### config.mk
export PLATFORM = asap7
export DESIGN_NAME = regfile_wb_arbiter
export DESIGN_NICKNAME = d
export VERILOG_FILES = /design/src/rtl/regfile_wb_arbiter.sv
export SDC_FILE = /design/constraint.sdc
export NUM_CORES = 1
export LEC_CHECK = 0
export ABC_AREA = 0
export BUFFER_PORTS_ARGS = -buffer_cell BUFx2_ASAP7_75t_R
export CORE_MARGIN = 1
export CORE_UTILIZATION = 25
export CORNER = BC
export CTS_BUF_LIST = BUFx16f_ASAP7_75t_R
export CTS_CLUSTER_DIAMETER = 8
export DETAILED_ROUTE_END_ITERATION = 16
export PLACE_DENSITY = 0.43
export REMOVE_ABC_BUFFERS = 1
export SYNTH_ARGS = -nofsm -noshare
export SYNTH_HDL_FRONTEND = slang
export SYNTH_SLANG_ARGS = --single-unit
### constraint.sdc
# times in ps, capacitances in fF
create_clock -name clk -period 200 [get_ports clk]
set_input_delay 30 -clock clk [delete_from_list [all_inputs] [get_ports clk]]
set_output_delay 30 -clock clk [all_outputs]
set_load 0.5 [all_outputs]
### src/rtl/regfile_wb_arbiter.sv
// rtl/regfile_wb_arbiter.sv - register-file write-port arbiter with multi-cycle busy scoreboard
//
// Purpose:
//   Merges the in-order l3 writeback and out-of-band multi-cycle (mul/div)
//   results onto the single register-file write port. The pipeline write
//   always wins; a colliding multi-cycle result is parked in a 1-entry buffer.
//   A per-register busy scoreboard stalls decode (l2) on RAW/WAW hazards
//   against outstanding multi-cycle destinations.
//
// Ports:
//   clk, rst                      clock, synchronous active-high reset
//   pipe_we/pipe_rd/pipe_wdata    l3 writeback request
//   mc_issue/mc_issue_rd          multi-cycle op dispatch (marks rd busy)
//   mc_valid/mc_rd/mc_wdata       multi-cycle result, mc_ready accepts it
//   rs1_l2/rs2_l2/rd_l2/rd_we_l2  decode operand indices, stall_l2 out
//   hold_req                      ask upstream for writeback bubbles
//   wr_en/wr_rd/wr_data           register-file write port

module regfile_wb_arbiter #(
    parameter int XLEN       = 32,
    parameter int NREG       = 32,
    parameter int STARVE_MAX = 4
) (
    input  logic            clk,
    input  logic            rst,
    input  logic            pipe_we,
    input  logic [4:0]      pipe_rd,
    input  logic [XLEN-1:0] pipe_wdata,
    input  logic            mc_issue,
    input  logic [4:0]      mc_issue_rd,
    input  logic            mc_valid,
    input  logic [4:0]      mc_rd,
    input  logic [XLEN-1:0] mc_wdata,
    output logic            mc_ready,
    input  logic [4:0]      rs1_l2,
    input  logic [4:0]      rs2_l2,
    input  logic [4:0]      rd_l2,
    input  logic            rd_we_l2,
    output logic            stall_l2,
    output logic            hold_req,
    output logic            wr_en,
    output logic [4:0]      wr_rd,
    output logic [XLEN-1:0] wr_data
);

    typedef enum logic {
        S_IDLE = 1'b0,
        S_HOLD = 1'b1
    } state_t;

    localparam logic [3:0] STARVE_LIM = 4'(STARVE_MAX);

    state_t          state_q, state_d;
    logic [4:0]      buf_rd_q, buf_rd_d;
    logic [XLEN-1:0] buf_data_q, buf_data_d;
    logic [3:0]      starve_q, starve_d;
    logic            hold_req_q, hold_req_d;
    logic [NREG-1:0] busy_q, busy_d;

    logic            pipe_w;
    logic            clr_en;
    logic [4:0]      clr_rd;
    logic            issue_set;
    logic [31:0]     busy_w;

    assign pipe_w    = pipe_we && (pipe_rd != 5'd0);
    assign issue_set = !rst && mc_issue && (mc_issue_rd != 5'd0);
    assign hold_req  = hold_req_q;

    // Zero-extended view of the scoreboard so any 5-bit index can be looked up
    // even when NREG < 32; entry 0 is never busy.
    always_comb begin
        busy_w = '0;
        for (int i = 1; i < NREG; i++) begin
            busy_w[i] = busy_q[i];
        end
    end

    // Arbitration FSM: next state, buffer capture and write-port drive.
    always_comb begin
        state_d    = state_q;
        buf_rd_d   = buf_rd_q;
        buf_data_d = buf_data_q;
        starve_d   = starve_q;
        hold_req_d = hold_req_q;
        mc_ready   = 1'b0;
        wr_en      = 1'b0;
        wr_rd      = 5'd0;
        wr_data    = '0;
        clr_en     = 1'b0;
        clr_rd     = 5'd0;

        if (!rst) begin
            case (state_q)
                S_IDLE: begin
                    mc_ready = 1'b1;
                    if (pipe_w) begin
                        wr_en   = 1'b1;
                        wr_rd   = pipe_rd;
                        wr_data = pipe_wdata;
                        // Result to x0 is simply dropped, never buffered.
                        if (mc_valid && (mc_rd != 5'd0)) begin
                            buf_rd_d   = mc_rd;
                            buf_data_d = mc_wdata;
                            starve_d   = 4'd0;
                            state_d    = S_HOLD;
                        end
                    end else if (mc_valid && (mc_rd != 5'd0)) begin
                        wr_en   = 1'b1;
                        wr_rd   = mc_rd;
                        wr_data = mc_wdata;
                        clr_en  = 1'b1;
                        clr_rd  = mc_rd;
                    end
                end
                S_HOLD: begin
                    if (pipe_w) begin
                        wr_en   = 1'b1;
                        wr_rd   = pipe_rd;
                        wr_data = pipe_wdata;
                        if (starve_q < STARVE_LIM) begin
                            starve_d = starve_q + 4'd1;
                        end
                        // Registered, so hold_req shows the cycle after the
                        // counter reaches its limit.
                        hold_req_d = (starve_d >= STARVE_LIM);
                    end else begin
                        wr_en      = 1'b1;
                        wr_rd      = buf_rd_q;
                        wr_data    = buf_data_q;
                        clr_en     = 1'b1;
                        clr_rd     = buf_rd_q;
                        starve_d   = 4'd0;
                        hold_req_d = 1'b0;
                        state_d    = S_IDLE;
                    end
                end
                default: begin
                    state_d = S_IDLE;
                end
            endcase
        end
    end

    // Scoreboard update: clear on writeback, then set on issue so that an
    // issue to the register being retired in the same cycle stays busy.
    always_comb begin
        busy_d = busy_q;
        for (int i = 1; i < NREG; i++) begin
            if (clr_en && (clr_rd == 5'(i))) begin
                busy_d[i] = 1'b0;
            end
            if (issue_set && (mc_issue_rd == 5'(i))) begin
                busy_d[i] = 1'b1;
            end
        end
        busy_d[0] = 1'b0;
    end

    // Decode hazard check, including a destination being issued this cycle.
    always_comb begin
        stall_l2 = 1'b0;
        if (!rst) begin
            stall_l2 = busy_w[rs1_l2] || busy_w[rs2_l2] || (rd_we_l2 && busy_w[rd_l2]);
            if (issue_set) begin
                if ((mc_issue_rd == rs1_l2) || (mc_issue_rd == rs2_l2) ||
                    (rd_we_l2 && (mc_issue_rd == rd_l2))) begin
                    stall_l2 = 1'b1;
                end
            end
        end
    end

    always_ff @(posedge clk) begin
        if (rst) begin
            state_q    <= S_IDLE;
            buf_rd_q   <= 5'd0;
            buf_data_q <= '0;
            starve_q   <= 4'd0;
            hold_req_q <= 1'b0;
            busy_q     <= '0;
        end else begin
            state_q    <= state_d;
            buf_rd_q   <= buf_rd_d;
            buf_data_q <= buf_data_d;
            starve_q   <= starve_d;
            hold_req_q <= hold_req_d;
            busy_q     <= busy_d;
        end
    end

    // A destination may only be re-issued once its previous result retires;
    // retiring in the same cycle counts as free.
    a_issue_not_busy: assert property (@(posedge clk) disable iff (rst)
        (mc_issue && (mc_issue_rd != 5'd0)) |->
            (!busy_w[mc_issue_rd] || (clr_en && (clr_rd == mc_issue_rd))));

    a_no_x0_write: assert property (@(posedge clk) wr_en |-> (wr_rd != 5'd0));

endmodule

### After elaboration in Yosys (flattened, before gate mapping)

Cells that the tools add are included.

| storage, ports and cells | value |
|---|---|
| bits of input ports | 100 |
| logic and storage cells | 326 |
| bits in registers | 74 |
| output and inout port bits | 41 |

| operators by class | value |
|---|---|
| reductions and logical operators | 109 |
| magnitude comparators | 5 |
| add/sub/neg operators | 1 |
| mux-type cells | 107 |
| eq/ne operators | 67 |
| bitwise gates (word level) | 1 |

Operators with widths:

| operator | number |
|---|---|
| equality test 5 bit (second input constant) | 32 |
| 2-to-1 mux 32 bit | 4 |
| equality test 5 x 4 -> 1 bit (second input constant) | 16 |
| 2-to-1 mux 1 bit | 79 |
| logical AND 1 bit | 68 |
| case mux 32 bit (2 select lines) | 1 |
| nonzero test 2 bit | 31 |
| equality test 5 x 3 -> 1 bit (second input constant) | 8 |
| 2-to-1 mux 5 bit | 7 |
| 2-to-1 mux 4 bit | 7 |
| equality test 5 x 2 -> 1 bit (second input constant) | 4 |
| case mux 5 bit (2 select lines) | 2 |
| less-than comparator 5 x 6 -> 1 bit (second input constant) | 3 |
| binary-select mux 1 bit (select 5 bit) | 3 |
| equality test 5 bit | 3 |
| nonzero test 5 bit | 3 |
| equality test 5 x 1 -> 1 bit (second input constant) | 2 |
| case mux 4 bit (2 select lines) | 1 |
| case mux 1 bit (2 select lines) | 3 |
| adder 4 x 1 -> 4 bit (second input constant) | 1 |
| greater-or-equal comparator 4 x 3 -> 1 bit (second input constant) | 1 |
| logical OR 1 bit | 4 |
| less-than comparator 4 x 3 -> 1 bit (second input constant) | 1 |
| != test 2 bit (second input constant) | 2 |
| 4 further kinds | 4 |

### Depth between registers and ports, before layout

Gate-level depths: netlist of run 1.

| depth | value |
|---|---|
| word-level depth | 10 |
| depth in mapped cells | 9 |
| gate-level depth less buffers | 7 |

### Worst setup path before layout of run 1

OpenSTA, ideal clock, no wires.

| timing | value |
|---|---|
| path type | input to output |
| start point | input rs1_l2[2] |
| end point | output stall_l2 |
| cell stages on the path | 8 |
| data required time | 170.0 ps |
| setup slack | -6.0 ps |
| buffers on the path | 2 |
| data arrival time | 176.0 ps |
| cell sequence | BUFx3 BUFx3 OA211x2 OR3x1 AND3x1 OR3x1 AND4x1 OR3x1 |

| between the ends | value |
|---|---|
| word-level cells in the longest chain between the ends | 7 |
| elaborated cells on any way between the ends | 10 |
| those cells by class | eq/ne (1); mux (5); reduce/logical (4) |

RTL lines:

| what | line | source |
|---|---|---|
| start: declaration | 35 | `input logic [4:0] rs1_l2,` |
| binary-select mux 1 bit (select 5 bit) | 164 | `stall_l2 = busy_w[rs1_l2] \|\| busy_w[rs2_l2] \|\| (rd_we_l2 && busy_w[rd_l2]);` |
| 2-to-1 mux 1 bit (implied by the code) | 164 |  |
| logical OR 1 bit (2 in series) | 164 |  |
| 2-to-1 mux 1 bit | 166 | `if ((mc_issue_rd == rs1_l2) \|\| (mc_issue_rd == rs2_l2) \|\|` |
| 2-to-1 mux 1 bit (*) | 165 | `if (issue_set) begin` |
| 2-to-1 mux 1 bit (*) | 163 | `if (!rst) begin` |
| end: declaration | 39 | `output logic stall_l2,` |

Mark *: on every way between the ends. The rest lies on a longest branch, timed or not. The select of a mux whose other input is x is not followed.

### Final worst setup path of run 1

| timing | value |
|---|---|
| start point | register busy_q[6] |
| end point | output stall_l2 |

| between the ends | value |
|---|---|
| word-level cells in the longest chain between the ends | 7 |
| elaborated cells on any way between the ends | 12 |
| those cells by class | mux (9); reduce/logical (3) |

RTL lines:

| what | line | source |
|---|---|---|
| start: declaration | 58 | `logic [NREG-1:0] busy_q, busy_d;` |
| start signal: assignment | 188 | `busy_q <= busy_d;` |
| binary-select mux 1 bit (select 5 bit) | 164 |  |
| 2-to-1 mux 1 bit (implied by the code) | 164 |  |
| logical OR 1 bit / logical AND 1 bit (equally long branches) | 164 |  |
| logical OR 1 bit (*) | 164 |  |
| 2-to-1 mux 1 bit | 166 |  |
| 2-to-1 mux 1 bit (*) | 165 |  |
| 2-to-1 mux 1 bit (*) | 163 |  |

Marks and branches as above.

==> results of run 1 <==
synthesized netlist by cell type, types with 2 or more instances:
| library cell | number | area share [%] |
|---|---|---|
| NAND3x1 | 3 | 0.60 |
| INVx1 | 54 | 2.9 |
| OR3x1 | 28 | 3.0 |
| XNOR2x2 | 15 | 3.0 |
| BUFx2 | 43 | 3.9 |
| OR5x1 | 4 | 0.58 |
| AND2x2 | 19 | 2.1 |
| AO21x1 | 61 | 6.6 |
| AND5x1 | 2 | 0.29 |
| NOR2x1 | 58 | 6.3 |
| DFFHQNx1 | 74 | 27 |
| OA21x2 | 50 | 6.4 |
| AND4x1 | 11 | 1.4 |
| AND3x1 | 23 | 2.5 |
| OA211x2 | 72 | 10 |
| NOR2x2 | 4 | 0.73 |
| AO22x1 | 2 | 0.33 |
| AOI211x1 | 2 | 0.44 |
| AO221x1 | 2 | 0.36 |
| AO32x1 | 36 | 5.2 |
| OAI21x1 | 3 | 0.44 |
| BUFx6f | 4 | 0.73 |
| BUFx3 | 7 | 0.76 |
| AOI21x1 | 6 | 0.87 |
| NAND2x1 | 90 | 9.8 |
| OR2x2 | 11 | 1.2 |
| OR4x1 | 7 | 0.89 |
through the flow:
stage / power (W) / TNS, ps / cells
after floorplan: 0.000866 / -24016 / 644
after global placement: 0.00105 / -1381 / 1039
after detailed placement: 0.00105 / -1294 / 1039
after CTS: 0.00184 / -1398 / 1082
after global routing: 0.00190 / -1796 / 1101
final: 0.00186 / -1450 / 1101
power by group through the flow:
stage / Clock (W) / Combinational (W) / Sequential [W]
finish: 0.000744 / 0.000494 / 0.000618
global placement: 0 / 0.000424 / 0.000627
detailed placement: 0 / 0.000422 / 0.000626
floorplan: 0 / 0.000232 / 0.000634
CTS: 0.000751 / 0.000474 / 0.000617
global route: 0.000769 / 0.000515 / 0.000618
critical path, delay by kind of cell (launching register included):
kind,cells,cell delay (ps)
flip-flops,1,49
AND/OR/NAND/NOR,5,77
buffers and inverters,1,13
AO/OA/AOI/OAI,2,48
kinds of logic after synthesis:
kind of cell    synth area share (%)
simple gates                    30.0
buf+inv                         8.40
compound gates                  31.7
flops                           26.9
xor+xnor                        3.00
metal layers:
layer  vias to the layer above  part of all wire [%]
M3                         374                    47
M5                           0                   1.6
M2                        4126                    41
M7                           -                     0
M4                          60                   9.9
M1                        3025                     -
M6                           0                     0
area by class of cell:
| cell class | count | area [um^2] |
|---|---|---|
| Clock buffer | 10 | 3.21 |
| Clock inverter | 6 | 0.467 |
| Fill cell | 1567 | 202 |
| Inverter | 55 | 2.48 |
| Multi-Input combinational cell | 516 | 54.8 |
| Sequential cell | 74 | 21.7 |
| Tap cell | 132 | 3.85 |
| Timing Repair Buffer | 308 | 29.8 |
cell usage in the layout (no fill, tap or decap), types with 3 or more instances in the layout:
master    count
BUFx3       147
BUFx2       102
NAND2x1      84
OA211x2      72
DFFHQNx1     66
AO21x1       61
INVx1        53
OA21x2       50
BUFx6f       46
AO32x1       36
NOR2x1       32
NOR2x2       30
OR3x1        26
AND3x1       20
AND2x2       17
XNOR2x2      15
AND4x1       11
BUFx16f      10
BUFx12f       9
OR2x2         8
DFFHQNx2      8
NAND2x2       7
OR4x1         7
AOI21x1       6
OR5x1         4
BUFx4f        4
INVx2         3
AND3x4        3
OR2x6         3
OR3x2         3
OAI21x1       3
state kept, by name (all words and copies together), names as in the netlist:
signal	flops
buf_data_q	32
buf_rd_q	5
busy_q	31
hold_req	1
starve_q	4
state_q	1
timing repair:
| action | CTS | global route |
|---|---|---|
| cloned | 8 | 7 |
| setup buffers | 19 | 15 |
| endpoints found under the setup margin | 42 | 99 |
| pin swaps | 56 | 26 |
| gates resized for setup | 124 | 39 |
how the worst max path moves through the flow:
stage               from       endpoint  slack, ps
6_report       busy_q[6]       stall_l2        -56
3_5_place_dp   rs2_l2[1]       stall_l2        -38
2_1_floorplan    state_q  buf_data_q[0]       -291
3_3_place_gp   rs2_l2[1]       stall_l2        -38
4_1_cts        busy_q[6]       stall_l2        -59
5_1_grt        busy_q[6]       stall_l2        -64
==> metrics.cfg, run 1 <==
[worst_setup_path]
timing.rr.end=busy_q[25]
cpMostUsedCell=OR3x1
cp_max_fo=4
rrSetupSlack_ps=-19
r2r-start=state_q
cp-start-kind=flop
r2r_cells=10
worst_path_largest_cell_delay_ps=49
critPathArrivalTime_ps=226
crit_path_cell_trace=NAND2x1 -> OA211x2 -> OR3x1 -> AO32x1 -> OR2x2 -> AND4x1 -> OR3x1 -> BUFx3
path_class=flop to primary output
endpoint_kind=primary output
critPathSlowestCell=DFFHQNx2
required_ps=170

[clock_network]
clock-root-buffer=BUFx16f
hold_buffers=0
clock_sinks=74
cts-buffers-inserted=9
cts_max_path_buffers=2
cts_tree=built
clk_pin_slew_ps=10
htree_levels=3
worstSkewPairLatency_ps=38

[sta]
worst_hold_slack_ps=12.2
relSlewSlack_pct=80.5
timing.final.crit_share_pct=128
clock_skew_ps=2.51
finalMaxSlewViolations=0
rsz0062_at_grt=true
max_freq_mhz=3900
hold_violations=0
worst_pin_slew_ps=62.3
setup_viol=71
fin_ws_ps=-56.3
min_period_ps=256

[grt]
grt_pass1_vias=6889
grtUsagem2_pct=17.8
grt_max_degree=35
busiest_layer=M2
grt.overflow.total=0
globalRoutem3Util_pct=14.9
grt.total_usage_pct=7.68
grt_pass1_wl_um=3780
grtUsagem4_pct=3.54

[placed_design]
dp_slack_ps=-37.5
io_buffers=140
gp_congestion=0.561
placed_area_um2=102
dp_hpwl_um=1930

[hold_path]
worstHoldStart=mc_wdata[30]
holdCritPathClass=input port to flop
hold_depth=2
holdPathEnd=buf_data_q[30]

[layout]
finish.instance_area_um2=116
final_nets=1064
antenna_cells=0
final_util_pct=36.5
post_route_cells_drive_above_1_share_pct=56.8
area_growth_pct=44.8

[yosys]
synthFlopType=DFFHQNx1
netlist_area_um2=80.3
ys_warn_count=1
ys_types=34
synth_cells=698
synth-seq-cells=74
ys_seq_area_share_pct=26.9
syn_area_per_cell_um2=0.115
async_flop_share_pct=0

[routing]
vias=7585
wire_per_inst_um=2.38
drt_iter0_drc=145
antenna_left=0
drc=0
drt-total-wl_um=2620
drt-m2-wl_um=1080
via_per_inst=6.89
wl_m4_um=258
first_pass_iters=4
m3_length_um=1230

[floorplan]
die_area_um2=397
std_cell_rows=66
ios=141
initial_utilization_pct=25.2
die_h_um=19.9
core_area_um2=319
dieWidth_um=19.9

[power_and_ir_drop]
power_density_nw_per_um2=16000
p_int_w=0.00134
ir_drop_v=0.00631
p_seq_share_pct=33.3
power.share.clock_pct=40.1
p_sw_w=0.000514
power_leakage_nw=87.9
swShare_pct=27.7
p_comb_share_pct=26.6

[status]
status=finished with violations
violations=negative setup slack

[job]
cap_violations=0

Note: power is estimated with default switching activity, not from simulation.
==> inputs of run 2 (changes only) <==
--- a/config.mk
+++ b/config.mk
@@ -10,7 +10,7 @@
 export CORE_MARGIN = 1
 export CORE_UTILIZATION = 25
 export CORNER = BC
-export CTS_BUF_LIST = BUFx16f_ASAP7_75t_R
+export CTS_BUF_LIST = BUFx8_ASAP7_75t_R
 export CTS_CLUSTER_DIAMETER = 8
 export DETAILED_ROUTE_END_ITERATION = 16
 export PLACE_DENSITY = 0.43
@@ -18,3 +18,4 @@
 export SYNTH_ARGS = -nofsm -noshare
 export SYNTH_HDL_FRONTEND = slang
 export SYNTH_SLANG_ARGS = --single-unit
+export TNS_END_PERCENT = 10
==> metrics.cfg, run 2 (synthesis gave the netlist of run 1 again) <==
[worst_setup_path]
endpoint_kind=primary output
path_buf_inv=1  ; unchanged
cp_max_fo=4  ; unchanged
cp-start-kind=flop
worst_path_largest_cell_delay_ps=50  ; about the same
required_ps=170  ; about the same
path_class=flop to primary output
cpMostUsedCell=OR3x1
crit_path_cell_trace=NAND2x1 -> OA211x2 -> OR3x1 -> AND4x1 -> OR4x1 -> OA21x2 -> OR3x1 -> BUFx3
cp_top_family=simple AND/OR/NAND/NOR gates
critPathSlowestCell=DFFHQNx2
crit_start=busy_q[6]
critPathArrivalTime_ps=231  ; +5 ps
r2r-start=state_q

[grt]
grt_max_degree=35  ; unchanged
grt.overflow.total=0  ; unchanged
grt.total_usage_pct=7.49  ; -0.19 points
grt_pass1_wl_um=3680  ; -2.6%
grt_pass1_vias=6670  ; -3.2%

[sta]
hold_violations=0  ; unchanged
timing.final.crit_share_pct=131  ; +2.4 points
relSlewSlack_pct=81.1  ; +0.60 points
worst_pin_slew_ps=60.4  ; -1.92 ps
clock_skew_ps=2.60  ; +0.0942 ps
fin_ws_ps=-61.1  ; -4.83 ps
finalMaxSlewViolations=0  ; unchanged
min_period_ps=261  ; +4.83 ps
max_freq_mhz=3830  ; -1.9%
rsz0062_at_grt=true
setup_viol=70  ; -1.4%
worst_hold_slack_ps=8.23  ; -3.97 ps

[floorplan]
core_area_um2=319  ; unchanged
dieWidth_um=19.9  ; unchanged
die_area_um2=397  ; unchanged
die_h_um=19.9  ; unchanged
std_cell_rows=66  ; unchanged
initial_utilization_pct=25.2  ; unchanged
ios=141  ; unchanged

[routing]
wire_per_inst_um=2.32  ; -2.4%
drt_iter0_drc=190  ; +31%
drc=0  ; unchanged
antenna_left=0  ; unchanged
drt-m2-wl_um=1050  ; -3.1%
first_pass_iters=5  ; +1
drt-total-wl_um=2490  ; -4.7%
wl_m4_um=259  ; +0.39%
via_per_inst=6.90  ; +0.22%
vias=7422  ; -2.1%
m3_length_um=1150  ; -7.0%

[placed_design]
placed_area_um2=102  ; unchanged
dp_slack_ps=-37.5  ; unchanged
gp_congestion=0.561  ; unchanged
io_buffers=140  ; unchanged
dp_hpwl_um=1930  ; unchanged

[layout]
finish.instance_area_um2=110  ; -5.7%
multiInputGateArea_um2=53.3  ; -2.6%
fillers=1585  ; +1.1%
final_common_cell=BUFx3
top_register=buf_data_q
area_growth_pct=36.5
final_util_pct=34.4  ; -2.1 points
post_route_cells_drive_above_1_share_pct=53.3  ; -3.4 points
antenna_cells=0  ; unchanged
final_cell_mix=127 x BUFx3, 115 x BUFx2, 87 x NAND2x1, 72 x OA211x2, 66 x DFFHQNx1
largest_reg_flops=32  ; unchanged
register_area_um2=21.7  ; unchanged
reg_top3=buf_data_q x32, busy_q x31, buf_rd_q x5
final_nets=1038  ; -2.4%

[power_and_ir_drop]
power_density_nw_per_um2=13900  ; -13%
ir_drop_v=0.00505  ; -20%
finalPower_w=0.00152  ; -18%
power_leakage_nw=80.2  ; -8.8%

[clock_network]
cts_max_path_buffers=2  ; unchanged
clock_sinks=74  ; unchanged
htree_levels=3  ; unchanged
clk_pin_slew_ps=14  ; +4 ps
worstSkewPairLatency_ps=42  ; +4 ps
cts-buffers-inserted=9  ; unchanged
clock-root-buffer=BUFx8
cts_tree=built

[job]
cap_violations=0  ; unchanged

[status]
violations=negative setup slack
status=finished with violations

[hold_path]
holdCritPathClass=input port to flop
worstHoldStart=mc_wdata[6]

[run 2: timing repair]
action                                  in CTS  in global routing
endpoints found under the hold margin        0                  0
resized for setup                           30                 61
endpoints found under the setup margin      41                100
hold buffers                                 0                  0
gates cloned                                 5                  2
pin swaps                                   19                 43
setup buffers                                6                  7
[run 2: worst paths after layout]
check	to	slack, ps	depth (start not counted)
setup / recovery	stall_l2	-61	8
hold / removal	buf_data_q[6]	8	2
setup reg to reg	busy_q[26]	-12	8
hold reg to reg	starve_q[3]	48	1
[run 2: cell type report]
type | instances | area share [%]
clock buffers | 9 | 1.44
clock inverters | 7 | 0.505
inverters | 55 | 2.23
multi-input cells | 515 | 48.6
flip-flops and latches | 74 | 19.8
well taps | 132 | 3.51
repair buffers | 283 | 23.9
[run 2: power breakdown]
group / internal (W) / leakage (nW) / total [W] / switching [W]
Clock: 0.000223 / 1.76 / 0.000457 / 0.000234
Combinational: 0.000256 / 65.9 / 0.000456 / 0.000200
Sequential: 0.000589 / 12.5 / 0.000611 / 0.0000219
Total: 0.00107 / 80.2 / 0.00152 / 0.000456
[run 2: per-layer routing]
metal / global-route usage [%] / vias up / part of all wire [%]
M2: 17.5 / 4021 / 42
M1: - / 2971 / -
M7: 0 / - / 0
M3: 14.4 / 376 / 46
M4: 3.58 / 54 / 10
M6: 0 / 0 / 0
M5: 1.02 / 0 / 1.6
[run 2: metrics by stage]
stage | setup TNS, ps | cells
finish | -1439 | 1075
global route | -1898 | 1075
CTS | -1550 | 1066
detailed placement | -1294 | 1039
global placement | -1381 | 1039
floorplan | -24016 | 644
[run 2: worst register-to-register path: cells and delay by family, from the launching register on]
kind / cells / stage delay, ps
simple gates: 3 / 63
compound gates: 3 / 63
flops: 1 / 47
buf+inv: 2 / 35
==> inputs of run 3 (changes only) <==
--- a/config.mk
+++ b/config.mk
@@ -13,6 +13,7 @@
 export CTS_BUF_LIST = BUFx8_ASAP7_75t_R
 export CTS_CLUSTER_DIAMETER = 8
 export DETAILED_ROUTE_END_ITERATION = 16
+export HOLD_SLACK_MARGIN = 10.0
 export PLACE_DENSITY = 0.43
 export REMOVE_ABC_BUFFERS = 1
 export SYNTH_ARGS = -nofsm -noshare
==> metrics.cfg, run 3 (synthesis gave the netlist of run 1 again) <==
[floorplan]
dieWidth_um=19.9  ; unchanged
ios=141  ; unchanged
die_h_um=19.9  ; unchanged
std_cell_rows=66  ; unchanged
core_area_um2=319  ; unchanged
die_area_um2=397  ; unchanged
initial_utilization_pct=25.2  ; unchanged

[worst_setup_path]
r2r-start=state_q
path_class=flop to primary output
endpoint_kind=primary output
required_ps=170  ; about the same
timing.rr.end=busy_q[26]
cp-start-kind=flop
critPathArrivalTime_ps=231  ; about the same
r2r_cells=10  ; +2
critPathCapture=stall_l2
cp_max_fo=4  ; unchanged
rrSetupSlack_ps=-17  ; -5 ps
crit_start=busy_q[6]

[placed_design]
dp.cells=1039  ; unchanged
dp_slack_ps=-37.5  ; unchanged
io_buffers=140  ; unchanged
dp_hpwl_um=1930  ; unchanged
gp_congestion=0.561  ; unchanged

[grt]
grt_pass1_vias=6880  ; +3.1%
grt_pass1_wl_um=3710  ; +0.95%
grt_max_degree=35  ; unchanged
grt.overflow.total=0  ; unchanged
grt.total_usage_pct=7.53  ; +0.034 points

[layout]
final_cell_mix=145 x BUFx2, 133 x BUFx3, 87 x NAND2x1, 72 x OA211x2, 66 x DFFHQNx1
final_common_cell=BUFx2
top_register=buf_data_q
area_growth_pct=39.2
antenna_cells=0  ; unchanged
post_route_cells_drive_above_1_share_pct=54.5  ; +1.2 points
reg_top3=buf_data_q x32, busy_q x31, buf_rd_q x5
largest_reg_flops=32  ; unchanged
instances_no_fill=1110  ; +3.3%
final_nets=1073  ; +3.4%

[power_and_ir_drop]
p_comb_share_pct=30.6  ; +0.7 points
power_density_nw_per_um2=13700  ; -1.0%
p_seq_share_pct=39.7  ; -0.4 points
swShare_pct=29.9  ; -0.067 points
p_int_w=0.00108  ; +1.0%
power.share.clock_pct=29.8  ; -0.2 points
power_leakage_nw=81.4  ; +1.5%
p_sw_w=0.000459  ; +0.71%
ir_drop_v=0.00509  ; +0.87%

[sta]
relSlewSlack_pct=81.4  ; +0.32 points
worst_hold_slack_ps=20.0  ; +11.8 ps
setup_viol=76  ; +8.6%
rsz0062_at_grt=true
max_freq_mhz=3830  ; about the same
finalMaxSlewViolations=0  ; unchanged
fin_ws_ps=-61.1  ; +0.0589 ps
timing.final.crit_share_pct=131  ; about the same
clock_skew_ps=2.58  ; -0.0207 ps
min_period_ps=261  ; -0.0589 ps
worst_pin_slew_ps=59.4  ; -1.02 ps
hold_violations=0  ; unchanged

[routing]
drt-total-wl_um=2510  ; +0.72%
via_per_inst=6.79  ; -1.7%
drt_iter0_drc=173  ; -8.9%
vias=7533  ; +1.5%
wire_per_inst_um=2.26  ; -2.5%
antenna_left=0  ; unchanged
drc=0  ; unchanged
first_pass_iters=4  ; -1

[clock_network]
worstSkewPairLatency_ps=42  ; about the same
htree_levels=3  ; unchanged
cts_max_path_buffers=2  ; unchanged
clock_sinks=74  ; unchanged
cts_tree=built
cts-buffers-inserted=9  ; unchanged
clk_pin_slew_ps=14  ; about the same
clock-root-buffer=BUFx8

[job]
cap_violations=0  ; unchanged

[status]
status=finished with violations
violations=negative setup slack

[hold_path]
holdCritPathClass=input port to flop

[run 3: how the worst min path moves through the flow]
| stage | cells past startpoint | startpoint | endpoint |
|---|---|---|---|
| 3_5_place_dp | 1 | starve_q[3] | starve_q[3] |
| 3_3_place_gp | 2 | hold_req | hold_req |
| 2_1_floorplan | 1 | rst | busy_q[20] |
| 4_1_cts | 3 | mc_wdata[30] | buf_data_q[30] |
| 6_report | 3 | mc_wdata[30] | buf_data_q[30] |
| 5_1_grt | 3 | mc_wdata[30] | buf_data_q[30] |
[run 3: area by class of cell]
class                           count  area (um^2)
Sequential cell                    74         21.7
Timing Repair Buffer              318         28.6
Fill cell                        1593          207
Inverter                           55         2.45
Multi-Input combinational cell    515         53.1
Clock buffer                        9         1.57
Clock inverter                      7        0.554
Tap cell                          132         3.85
[run 3: timing repair]
item	in CTS	in global routing
pin swaps	19	42
endpoints found under the hold margin	32	0
resized for setup	30	54
setup endpoints to repair	41	100
hold buffers	32	0
setup buffers	6	9
cloned	5	3
[run 3: stage by stage]
step                      TNS, ps  area, um^2  total power (W)  utilization (%)
after floorplan            -24016        76.0         0.000866                -
after global placement      -1381         102          0.00105             32.1
after detailed placement    -1294         102          0.00105             32.1
after CTS                   -1550         109          0.00153             34.3
after global routing        -2061         112          0.00158             35.1
final                       -1578         112          0.00154             35.1
[run 3: power by group through the flow]
| stage | Sequential, W | Combinational (W) | Clock (W) |
|---|---|---|---|
| 4_1_cts | 0.000610 | 0.000454 | 0.000466 |
| 3_3_place_gp | 0.000627 | 0.000424 | 0 |
| 2_1_floorplan | 0.000634 | 0.000232 | 0 |
| 3_5_place_dp | 0.000626 | 0.000422 | 0 |
| 5_1_grt | 0.000611 | 0.000491 | 0.000483 |
| 6_report | 0.000610 | 0.000470 | 0.000458 |
[run 3: metal layers]
| layer | vias up | GRT usage, % | routed length, um |
|---|---|---|---|
| M7 | - | 0 | 0 |
| M1 | 3041 | - | - |
| M6 | 0 | 0 | 0 |
| M3 | 371 | 14.6 | 1180 |
| M2 | 4071 | 17.8 | 1050 |
| M5 | 0 | 1.04 | 41 |
| M4 | 50 | 3.15 | 239 |
[run 3: critical path, stage by stage (launching register included)]
cell	delay (ps)
DFFHQNx2	50
NAND2x1	8
OA211x2	25
OR3x1	20
AND4x1	12
OR4x1	26
OA21x2	17
OR3x1	18
BUFx3	13
